==> src/rtl/seq_mul_pkg.sv <==
// Shared encodings for the sequential shift-add multiplier family.
package seq_mul_pkg;

  // RISC-V M-extension multiply flavours, as presented on the mode port.
  localparam logic [1:0] MODE_MUL    = 2'b00;
  localparam logic [1:0] MODE_MULH   = 2'b01;
  localparam logic [1:0] MODE_MULHSU = 2'b10;
  localparam logic [1:0] MODE_MULHU  = 2'b11;

  typedef enum logic [1:0] {
    ST_IDLE = 2'b00,
    ST_CALC = 2'b01,
    ST_FIX  = 2'b10
  } state_t;

  // rs1 is treated as signed for MULH and MULHSU.
  function automatic logic mode_a_signed(input logic [1:0] m);
    return (m == MODE_MULH) || (m == MODE_MULHSU);
  endfunction

  // rs2 is treated as signed for MULH only.
  function automatic logic mode_b_signed(input logic [1:0] m);
    return (m == MODE_MULH);
  endfunction

endpackage

==> src/rtl/seq_mul_signfix.sv <==
// Conditional two's-complement: negates i_val when i_neg is set.
// The most-negative input maps onto itself, which read as unsigned is its magnitude.
module seq_mul_signfix #(
  parameter int W = 64
) (
  input  logic [W-1:0] i_val,
  input  logic         i_neg,
  output logic [W-1:0] o_val
);

  assign o_val = i_neg ? (~i_val + {{(W-1){1'b0}}, 1'b1}) : i_val;

endmodule

==> src/rtl/seq_mul_param.sv <==
// Multi-cycle shift-add multiplier with start/busy/done handshake, abort,
// and the four RISC-V multiply modes. Operates on magnitudes and fixes the
// sign of the full product in a final cycle.
module seq_mul_param
  import seq_mul_pkg::*;
#(
  parameter  int WIDTH = 64,
  localparam int CNT_W = $clog2(WIDTH + 1)
) (
  input  logic                 Clk,
  input  logic                 Rst,
  input  logic                 start,
  input  logic                 abort,
  input  logic [1:0]           mode,
  input  logic [WIDTH-1:0]     multiplicand,
  input  logic [WIDTH-1:0]     multiplier,
  output logic                 busy,
  output logic                 done,
  output logic [2*WIDTH-1:0]   product,
  output logic [WIDTH-1:0]     result
);

  state_t               r_state;
  state_t               w_state_nxt;
  logic [1:0]           r_mode;
  logic                 r_neg;
  logic [WIDTH-1:0]     r_mcand;
  logic [WIDTH-1:0]     r_hi;
  logic [WIDTH-1:0]     r_lo;
  logic [CNT_W-1:0]     r_cnt;
  logic                 r_busy;
  logic                 r_done;
  logic [2*WIDTH-1:0]   r_product;
  logic [WIDTH-1:0]     r_result;

  logic                 w_sa;
  logic                 w_sb;
  logic [WIDTH-1:0]     w_mag_a;
  logic [WIDTH-1:0]     w_mag_b;
  logic [WIDTH:0]       w_sum;
  logic [2*WIDTH-1:0]   w_prod_fix;
  logic                 w_last;

  assign w_sa   = mode_a_signed(mode) & multiplicand[WIDTH-1];
  assign w_sb   = mode_b_signed(mode) & multiplier[WIDTH-1];
  assign w_last = (r_cnt == CNT_W'(WIDTH - 1));

  // The accumulator is WIDTH+1 bits so the carry of each partial add survives the shift.
  assign w_sum  = {1'b0, r_hi} + (r_lo[0] ? {1'b0, r_mcand} : {(WIDTH+1){1'b0}});

  seq_mul_signfix #(.W(WIDTH)) u_fix_a (
    .i_val (multiplicand),
    .i_neg (w_sa),
    .o_val (w_mag_a)
  );

  seq_mul_signfix #(.W(WIDTH)) u_fix_b (
    .i_val (multiplier),
    .i_neg (w_sb),
    .o_val (w_mag_b)
  );

  // A zero magnitude negates to zero, so no negative zero can appear.
  seq_mul_signfix #(.W(2*WIDTH)) u_fix_p (
    .i_val ({r_hi, r_lo}),
    .i_neg (r_neg),
    .o_val (w_prod_fix)
  );

  // State register with synchronous reset.
  always_ff @(posedge Clk) begin
    if (Rst) begin
      r_state <= ST_IDLE;
    end else begin
      r_state <= w_state_nxt;
    end
  end

  // Next-state logic: start only from IDLE, abort cancels CALC/FIX.
  always_comb begin
    w_state_nxt = r_state;
    case (r_state)
      ST_IDLE: begin
        if (start) begin
          w_state_nxt = ST_CALC;
        end else begin
          w_state_nxt = ST_IDLE;
        end
      end
      ST_CALC: begin
        if (abort) begin
          w_state_nxt = ST_IDLE;
        end else if (w_last) begin
          w_state_nxt = ST_FIX;
        end else begin
          w_state_nxt = ST_CALC;
        end
      end
      ST_FIX:  w_state_nxt = ST_IDLE;
      default: w_state_nxt = ST_IDLE;
    endcase
  end

  // Datapath: operand capture, one multiplier bit per cycle, sign fix and outputs.
  always_ff @(posedge Clk) begin
    if (Rst) begin
      r_mode    <= MODE_MUL;
      r_neg     <= 1'b0;
      r_mcand   <= {WIDTH{1'b0}};
      r_hi      <= {WIDTH{1'b0}};
      r_lo      <= {WIDTH{1'b0}};
      r_cnt     <= {CNT_W{1'b0}};
      r_busy    <= 1'b0;
      r_done    <= 1'b0;
      r_product <= {(2*WIDTH){1'b0}};
      r_result  <= {WIDTH{1'b0}};
    end else begin
      r_done <= 1'b0;
      r_busy <= (w_state_nxt != ST_IDLE);
      case (r_state)
        ST_IDLE: begin
          if (start) begin
            r_mode  <= mode;
            r_neg   <= w_sa ^ w_sb;
            r_mcand <= w_mag_a;
            r_hi    <= {WIDTH{1'b0}};
            r_lo    <= w_mag_b;
            r_cnt   <= {CNT_W{1'b0}};
          end
        end
        ST_CALC: begin
          if (!abort) begin
            r_hi  <= w_sum[WIDTH:1];
            r_lo  <= {w_sum[0], r_lo[WIDTH-1:1]};
            r_cnt <= r_cnt + {{(CNT_W-1){1'b0}}, 1'b1};
          end
        end
        ST_FIX: begin
          if (!abort) begin
            r_product <= w_prod_fix;
            r_result  <= (r_mode == MODE_MUL) ? w_prod_fix[WIDTH-1:0]
                                              : w_prod_fix[2*WIDTH-1:WIDTH];
            r_done    <= 1'b1;
          end
        end
        default: begin
          r_cnt <= {CNT_W{1'b0}};
        end
      endcase
    end
  end

  assign busy    = r_busy;
  assign done    = r_done;
  assign product = r_product;
  assign result  = r_result;

endmodule

==> config.mk <==
export PLATFORM = ihp-sg13g2
export DESIGN_NAME = seq_mul_param
export DESIGN_NICKNAME = d
export VERILOG_FILES = /design/src/rtl/seq_mul_pkg.sv /design/src/rtl/seq_mul_signfix.sv /design/src/rtl/seq_mul_param.sv
export SDC_FILE = /design/constraint.sdc
export NUM_CORES = 1
export LEC_CHECK = 0
export ABC_AREA = 0
export CORE_MARGIN = 22
export CORE_UTILIZATION = 35
export DETAILED_ROUTE_END_ITERATION = 8
export DONT_BUFFER_PORTS = 1
export GPL_TIMING_DRIVEN = 0
export HOLD_SLACK_MARGIN = 0.1
export PLACE_DENSITY = 0.54
export SKIP_CTS_REPAIR_TIMING = 1
export SLEW_MARGIN = 20
export SYNTH_ARGS = -nofsm -noshare
export SYNTH_HDL_FRONTEND = slang
export SYNTH_SLANG_ARGS = --single-unit
==> constraint.sdc <==
create_clock -name Clk -period 4.5 [get_ports Clk]
set_clock_uncertainty 0.2 [all_clocks]
set_input_delay 1.125 -clock Clk [delete_from_list [all_inputs] [get_ports Clk]]
set_output_delay 1.125 -clock Clk [all_outputs]
set_load 0.02 [all_outputs]
==> results of run 1 <==
cells in the final DEF, fill, tap and decap left out, types with 83 or more instances in the layout:
cell,n
dfrbpq_1,398
a22oi_1,140
xnor2_1,262
o21ai_1,410
a21oi_1,284
xor2_1,123
nor2_1,589
buf_1,764
nand2_1,388
inv_1,175
nor3_1,196
nand3_1,83
tiehi,398
report_power, final:
part           internal (µW)  switching, µW
Sequential              4920           21.3
Clock                   2100           1180
Combinational            378            917
stage by stage:
step	hold slack (ns)	total power, µW	cell area, µm²
floorplan	0.0501	5710	57000
global placement	0.0580	6120	57000
detailed placement	0.0623	6220	59100
CTS	0.0599	9470	62000
global route	0.131	9740	62300
finish	0.116	9530	62300
sequential cells by signal (all words and copies together) (netlist names), 2 cells and up:
name,flops
product,128
r_cnt,7
r_hi,64
r_lo,64
r_mcand,64
r_mode,2
r_state,2
result,64
layout make-up:
class / count / area, µm² / area share (%)
diodes: 2 / 10.9 / 0.0175
plain buffers: 542 / 4160 / 6.67
clock buffers: 65 / 2950 / 4.73
clock inverters: 1 / 7.26 / 0.0116
inverters: 175 / 953 / 1.53
multi-input cells: 3049 / 29600 / 47.5
flip-flops and latches: 398 / 19500 / 31.3
tie cells: 398 / 2890 / 4.64
repair buffers: 286 / 2240 / 3.60
how the worst max path moves through the flow:
stage	start	end	slack (ns)	cells after the start
2_1_floorplan	multiplicand[1]	r_mcand[46]$_SDFFE_PP0P_	0.67	19
3_3_place_gp	multiplicand[1]	r_mcand[62]$_SDFFE_PP0P_	-0.11	19
3_5_place_dp	r_lo[0]$_SDFFE_PP0P_	r_hi[59]$_SDFFE_PP0P_	-2.34	27
4_1_cts	r_lo[0]$_SDFFE_PP0P_	r_hi[59]$_SDFFE_PP0P_	-2.39	27
5_1_grt	r_lo[0]$_SDFFE_PP0P_	r_hi[59]$_SDFFE_PP0P_	0.01	27
6_report	abort	product[70]$_SDFFE_PP0P_	0.10	15
tightest hold or removal path, stage by stage (launching register included):
cell      delay (ns)
dfrbpq_1        0.18
nand2_1         0.04
a21oi_1         0.05
cells by family (layout without fill, tap and decap cells):
family                 after synthesis  after routing  share of synthesized area (%)
AND/OR/NAND/NOR                   1684           1684                           26.1
AO/OA/AOI/OAI                      971            971                           17.9
buffers and inverters              717           1069                           9.35
flip-flops                         398            398                           36.0
XOR/XNOR                           385            385                           10.3
multiplexers                         9              9                          0.302
other                                1            400                         0.0134
metal layers:
layer	GRT usage (%)	vias to the layer above	share of wire (%)
Metal5	0.637	-	1.6
Metal2	29.7	15089	44
Metal1	-	15272	-
Metal4	0.672	101	6.7
Metal3	23.2	1545	48
==> flow_summary.yaml, run 1 <==
die:
  coreArea_um2: 153000
  rows: 103
  nWellTaps: 0
  die_height_um: 437
  io_pins: 328
  dieArea_um2: 191000
  fp.dieW_um: 437
  initial_utilization_pct: 35.4
sta:
  drv_fanout: 1
  rsz0062_at_grt: "no"
  finalCritPeriodShare_pct: 97.8
  max_freq_mhz: 227
  hold_viol: 0
  finalSetupViolations: 0
  setup_ws_ns: 0.101
  fin_tns_setup_ns: 0
  tightest_slew_ns: 0.828
  slew_violations: 0
  layout_min_cycle_time_ns: 4.40
  slew_headroom_pct: 67.0
worst_setup_path:
  startpoint_type: "primary input"
  path_class: "in -> reg"
  crit_top_cell: "buf_1"
  crit_path_end_kind: "flop"
  path_buf_inv: 12
  required_ns: 4.49
  crit_chain: "buf_1 -> nor3_1 -> buf_1 -> buf_1 -> nand2_1 -> buf_1 -> inv_1 -> buf_1 -> buf_1 -> buf_1 -> buf_1 -> buf_1 -> buf_1 -> a22oi_1 -> inv_1"
  regToRegSetupSlack_ns: 0.26
  rr_endpoint: "result[61]$_SDFFE_PP0P_"
  reg2reg_depth: 21
  crit_path_top_delay_cell: "buf_1"
  reg2reg_from: "r_hi[18]$_SDFFE_PP0P_"
  cp_max_fo: 8
  crit_family: "buffers and inverters"
  arrival_ns: 4.38
  critPathMaxStageDelay_ns: 0.46
place:
  pre_cts_slack_ns: -2.34
  dp.cells: 4845
  dp_hpwl_um: 172000
  port_buffers: 0
  routabilityCongestion: 0.565
yosys:
  yosysSeqAreaShare_pct: 36.0
  synth.avg_cell_area_um2: 13.0
  yosysWarnings: 1
  synth_cells: 4165
  synthFlopType: "dfrbpq_1"
  synth_top_cells_by_count: "nor2_1 (589), buf_1 (505), o21ai_1 (410), dfrbpq_1 (398), nand2_1 (388)"
  synth.distinct_cells: 35
  ys_seq_elements: 398
  synth_top_area_share_pct: 36.0
  ys_top_cells_by_area: "dfrbpq_1 (36%), nor2_1 (7.9%), xnor2_1 (7.0%)"
  yosys.area.top_type: "dfrbpq_1"
  syn-cell-area_um2: 54200
  synth_most_common_cell: "nor2_1"
clock_network:
  path_clk_slew_ns: 0.03
  cts_root_buf: "buf_16"
  h-tree-depth: 3
  cts_sinks: 398
  cts-buffers-inserted: 59
  insertion_delay_ns: 0.32
  clockBufferDepth: 3
  cts_tree: "built"
global_routing:
  grt_pass1_wl_um: 274000
  grt_pass1_vias: 29958
  global_route.usage.total_pct: 13.4
  overflow: 0
  grt_max_degree: 9
  antenna_found_initial: 0
drt:
  vias: 32007
  wirelength_metal2_um: 88900
  wl_metal3_um: 97100
  initialDrtViolationCount: 2695
  vias_per_cell: 6.51
  wl_per_cell_um: 41.3
  drc: 0
  dr.pass1.iters: 5
  metal4_length_um: 13700
  drt-total-wl_um: 203000
  ant_nets: 0
power:
  powerDensity_nw_per_um2: 153
  p_leak_uw: 5.87
  vdd_drop_max_uv: 5500
job:
  cap_viol_max_count: 0
finish:
  nFillCells: 9932
  nets: 5043
  final_util_pct: 40.7
  final_cells: 4916
  layout-drive-gt1-share_pct: 2.97
  syn2layout_area_growth_pct: 15.1
worst_hold_path:
  hold_end: "r_mode[0]$_SDFFE_PP0P_"
  holdCritPathClass: "reg -> reg"
  hold_depth: 2
  min_from: "r_mode[0]$_SDFFE_PP0P_"
outcome:
  violations: "max-fanout violations"
  status: "complete, but fails checks"
Note: power is estimated with default switching activity, not from simulation.
==> run 2, diff against run 1 <==
--- a/config.mk
+++ b/config.mk
@@ -7,12 +7,12 @@
 export LEC_CHECK = 0
 export ABC_AREA = 0
 export CORE_MARGIN = 22
-export CORE_UTILIZATION = 35
+export CORE_UTILIZATION = 55
 export DETAILED_ROUTE_END_ITERATION = 8
 export DONT_BUFFER_PORTS = 1
 export GPL_TIMING_DRIVEN = 0
 export HOLD_SLACK_MARGIN = 0.1
-export PLACE_DENSITY = 0.54
+export PLACE_DENSITY = 0.77
 export SKIP_CTS_REPAIR_TIMING = 1
 export SLEW_MARGIN = 20
 export SYNTH_ARGS = -nofsm -noshare
==> flow_summary.yaml, run 2 (same netlist as run 1, synthesis figures left out) <==
clock_network:
  path_clk_slew_ns: 0.03
  clockBufferDepth: 3
  cts-buffers-inserted: 59
  cts_sinks: 398
  cts_root_buf: "buf_16"
  insertion_delay_ns: 0.31
  h-tree-depth: 3
  cts_tree: "built"
finish:
  syn2layout_area_growth_pct: 14.9
  final_cells: 4912
  final_cell_mix: "buf_1 (761), nor2_1 (589), o21ai_1 (410)"
  largest_reg_flops: 128
  final_common_cell: "buf_1"
  n_antenna_cell: 0
  nets: 5041
  stdcell_area_um2: 62200
  layout-drive-gt1-share_pct: 2.97
worst_setup_path:
  required_ns: 4.49
  cp_max_fo: 8
  regToRegSetupSlack_ns: 0.10
  startpoint_type: "flop"
  path_class: "reg -> reg"
  crit_path_top_delay_cell: "dfrbpq_1"
  path_buf_inv: 25
  crit_path_end_kind: "flop"
  arrival_ns: 4.38
  crit_family: "buffers and inverters"
  crit_top_cell: "buf_4"
  critPathMaxStageDelay_ns: 0.22
sta:
  rsz0062_at_grt: "no"
  hold_viol: 0
  finalSetupViolations: 0
  finalCritPeriodShare_pct: 97.7
  hold_slack_ns: 0.129
  tightest_slew_ns: 0.769
  slew_headroom_pct: 69.3
  drv_fanout: 0
  max_freq_mhz: 228
  slew_violations: 0
  fin_tns_setup_ns: 0
  layout_min_cycle_time_ns: 4.40
worst_hold_path:
  holdCritPathClass: "reg -> reg"
die:
  die_height_um: 358
  coreArea_um2: 97200
  fp.dieW_um: 358
  initial_utilization_pct: 55.7
  nWellTaps: 0
  io_pins: 328
  dieArea_um2: 128000
  rows: 82
power:
  vdd_drop_max_uv: 6540
  powerDensity_nw_per_um2: 152
  p_leak_uw: 2.44
  p_total_uw: 9460
drt:
  drc: 0
  dr.pass1.iters: 5
  ant_nets: 0
  vias_per_cell: 6.71
  vias: 32957
  initialDrtViolationCount: 3233
  wl_per_cell_um: 37.0
  drt-total-wl_um: 182000
job:
  cap_viol_max_count: 0
global_routing:
  global_route.usage.total_pct: 17.9
  antenna_found_initial: 0
  busiest_layer: "Metal2"
  use_metal3_pct: 30.9
  grt_pass1_vias: 30338
  grtUsagemetal4_pct: 2.44
  grt_max_degree: 9
  overflow: 0
  grt_util_metal2_pct: 37.0
  grt_pass1_wl_um: 253000
place:
  routabilityCongestion: 0.619
  dp.cells: 4845
  dp_hpwl_um: 152000
  port_buffers: 0
  post_dp_cell_area_um2: 59100
outcome:
  status: "completed"
run 2: power breakdown:
part	internal (µW)	total, µW	switching, µW
Combinational	374	1260	881
Sequential	4920	4940	21.9
Clock	2100	3270	1170
run 2: layer usage:
metal	vias up	share of wire, %	wire [µm]
Metal3	2512	47	85100
Metal5	-	3.8	6920
Metal2	14861	38	69700
Metal1	15264	-	-
Metal4	320	11	20200
run 2: cell type report:
cell class / count / area [µm²]
Sequential cell: 398 / 19500
Inverter: 175 / 953
Clock inverter: 1 / 7.26
Clock buffer: 65 / 2950
Timing Repair Buffer: 284 / 2190
Tie cell: 398 / 2890
Buffer: 542 / 4140
Multi-Input combinational cell: 3049 / 29600
Fill cell: 5253 / 34900
run 2: worst paths after layout:
check,startpoint,endpoint,cells after the start
setup / recovery,r_lo[0]$_SDFFE_PP0P_,r_hi[3]$_SDFFE_PP0P_,28
hold / removal,r_mode[1]$_SDFFE_PP0P_,r_mode[1]$_SDFFE_PP0P_,2
setup reg to reg,r_lo[0]$_SDFFE_PP0P_,r_hi[3]$_SDFFE_PP0P_,28
hold reg to reg,r_mode[1]$_SDFFE_PP0P_,r_mode[1]$_SDFFE_PP0P_,2
run 2: worst min-delay path, cell delays in order (launching register included):
cell and delay, ns:
dfrbpq_1 0.19, nand2_1 0.05, a21oi_1 0.06
run 2: stage by stage:
stage	util (%)	worst slack, ns
final	64.0	0.105
after global routing	64.0	0.0168
after CTS	63.9	-2.16
after detailed placement	60.8	-2.14
after global placement	58.7	0.0617
after floorplan	-	0.665
==> run 3, diff against run 2 <==
--- a/config.mk
+++ b/config.mk
@@ -6,6 +6,7 @@
 export NUM_CORES = 1
 export LEC_CHECK = 0
 export ABC_AREA = 0
+export CORE_ASPECT_RATIO = 0.7
 export CORE_MARGIN = 22
 export CORE_UTILIZATION = 55
 export DETAILED_ROUTE_END_ITERATION = 8
==> flow_summary.yaml, run 3 (same netlist as run 1, synthesis figures left out) <==
clock_network:
  cts_tree: "built"
  insertion_delay_ns: 0.30
  path_clk_slew_ns: 0.03
  clockBufferDepth: 3
  cts_sinks: 398
  h-tree-depth: 3
  cts-buffers-inserted: 59
  cts_root_buf: "buf_16"
job:
  cap_viol_max_count: 0
sta:
  slew_headroom_pct: 70.6
  tightest_slew_ns: 0.738
  max_freq_mhz: 226
  setup_ws_ns: 0.0707
  hold_viol: 0
  rsz0062_at_grt: "no"
  hold_slack_ns: 0.125
  finalCritPeriodShare_pct: 98.4
  layout_min_cycle_time_ns: 4.43
  slew_violations: 0
  finalSetupViolations: 0
  drv_fanout: 0
die:
  rows: 69
  coreArea_um2: 97800
  initial_utilization_pct: 55.4
  dieArea_um2: 128000
  nWellTaps: 0
  io_pins: 328
  fp.dieW_um: 419
  die_height_um: 307
worst_setup_path:
  crit_path_end_kind: "flop"
  cp_max_fo: 8
  required_ns: 4.46
  arrival_ns: 4.39
  startpoint_type: "flop"
  path_class: "reg -> reg"
  regToRegSetupSlack_ns: 0.07
place:
  dp_hpwl_um: 158000
  routabilityCongestion: 0.621
  post_dp_cell_area_um2: 59100
  pre_cts_slack_ns: -2.31
  port_buffers: 0
finish:
  final_common_cell: "buf_1"
  largest_reg_flops: 128
  nets: 5044
  multi_input_area_um2: 29600
  nFillCells: 5251
  layout-drive-gt1-share_pct: 3.09
  stdcell_area_um2: 62300
  regArea_um2: 19500
  syn2layout_area_growth_pct: 15.0
  final_util_pct: 63.7
  final_cell_mix: "buf_1 (759), nor2_1 (589), o21ai_1 (410)"
  n_antenna_cell: 0
drt:
  ant_nets: 0
  wl_per_cell_um: 38.2
  drc: 0
  dr.pass1.iters: 6
  vias_per_cell: 6.75
  drt-total-wl_um: 188000
  vias: 33172
  initialDrtViolationCount: 3484
global_routing:
  overflow: 0
  grt_pass1_vias: 31330
  grtUsagemetal4_pct: 2.49
  busiest_layer: "Metal2"
  global_route.usage.total_pct: 18.4
  antenna_found_initial: 0
  grt_pass1_wl_um: 261000
  use_metal3_pct: 32.4
  grt_util_metal2_pct: 36.2
  grt_max_degree: 11
power:
  powerDensity_nw_per_um2: 152
  p_total_uw: 9500
  vdd_drop_max_uv: 4790
  p_leak_uw: 2.49
worst_hold_path:
  holdCritPathClass: "reg -> reg"
outcome:
  status: "completed"
## run 3: per-stage QoR
step                      instances  TNS (ns)
after floorplan                4562         0
final                          4915         0
after CTS                      4909    -87.92
after global routing           4915         0
after detailed placement       4843    -87.27
after global placement         4562         0
## run 3: worst max-delay path, cell delays in order, from the launching register on
cell and delay (ns):
dfrbpq_1 0.25, buf_4 0.14, buf_2 0.15, buf_4 0.13
buf_2 0.14, buf_4 0.14, buf_4 0.14, buf_4 0.13
buf_4 0.15, buf_4 0.15, buf_8 0.11, buf_4 0.12
buf_4 0.15, nand4_1 0.24, a21oi_2 0.25, a22oi_1 0.10
buf_1 0.17, a221oi_1 0.24, or3_1 0.17, a221oi_1 0.13
buf_2 0.14, nor4_2 0.24, nor2_1 0.13, mux2_1 0.14
a221oi_1 0.16, o21ai_1 0.08
## run 3: where the power goes
group          internal [µW]  switching, µW
Sequential              4920           25.8
Clock                   2100           1150
Combinational            377            922
Total                   7400           2100
## run 3: per-layer routing
layer,up-vias,wire [µm]
Metal2,15263,70600
Metal1,15262,-
Metal3,2300,89900
Metal5,-,8600
Metal4,347,18800
## run 3: final cells by class
| type | instances | share of cell area (%) |
|---|---|---|
| Clock inverter | 1 | 0.0117 |
| Sequential cell | 398 | 31.3 |
| Buffer | 542 | 6.67 |
| Multi-Input combinational cell | 3049 | 47.5 |
| Tie cell | 398 | 4.64 |
| Inverter | 175 | 1.53 |
| Clock buffer | 65 | 4.73 |
| Timing Repair Buffer | 287 | 3.61 |
## run 3: path summary, 6_finish.rpt
path | startpoint | endpoint | cells after the start
worst max-delay path | r_lo[0]$_SDFFE_PP0P_ | r_hi[60]$_SDFFE_PP0P_ | 25
worst min-delay path | r_lo[57]$_SDFFE_PP0P_ | r_lo[57]$_SDFFE_PP0P_ | 2
worst min register to register | r_lo[57]$_SDFFE_PP0P_ | r_lo[57]$_SDFFE_PP0P_ | 2
worst max register to register | r_lo[0]$_SDFFE_PP0P_ | r_hi[60]$_SDFFE_PP0P_ | 25
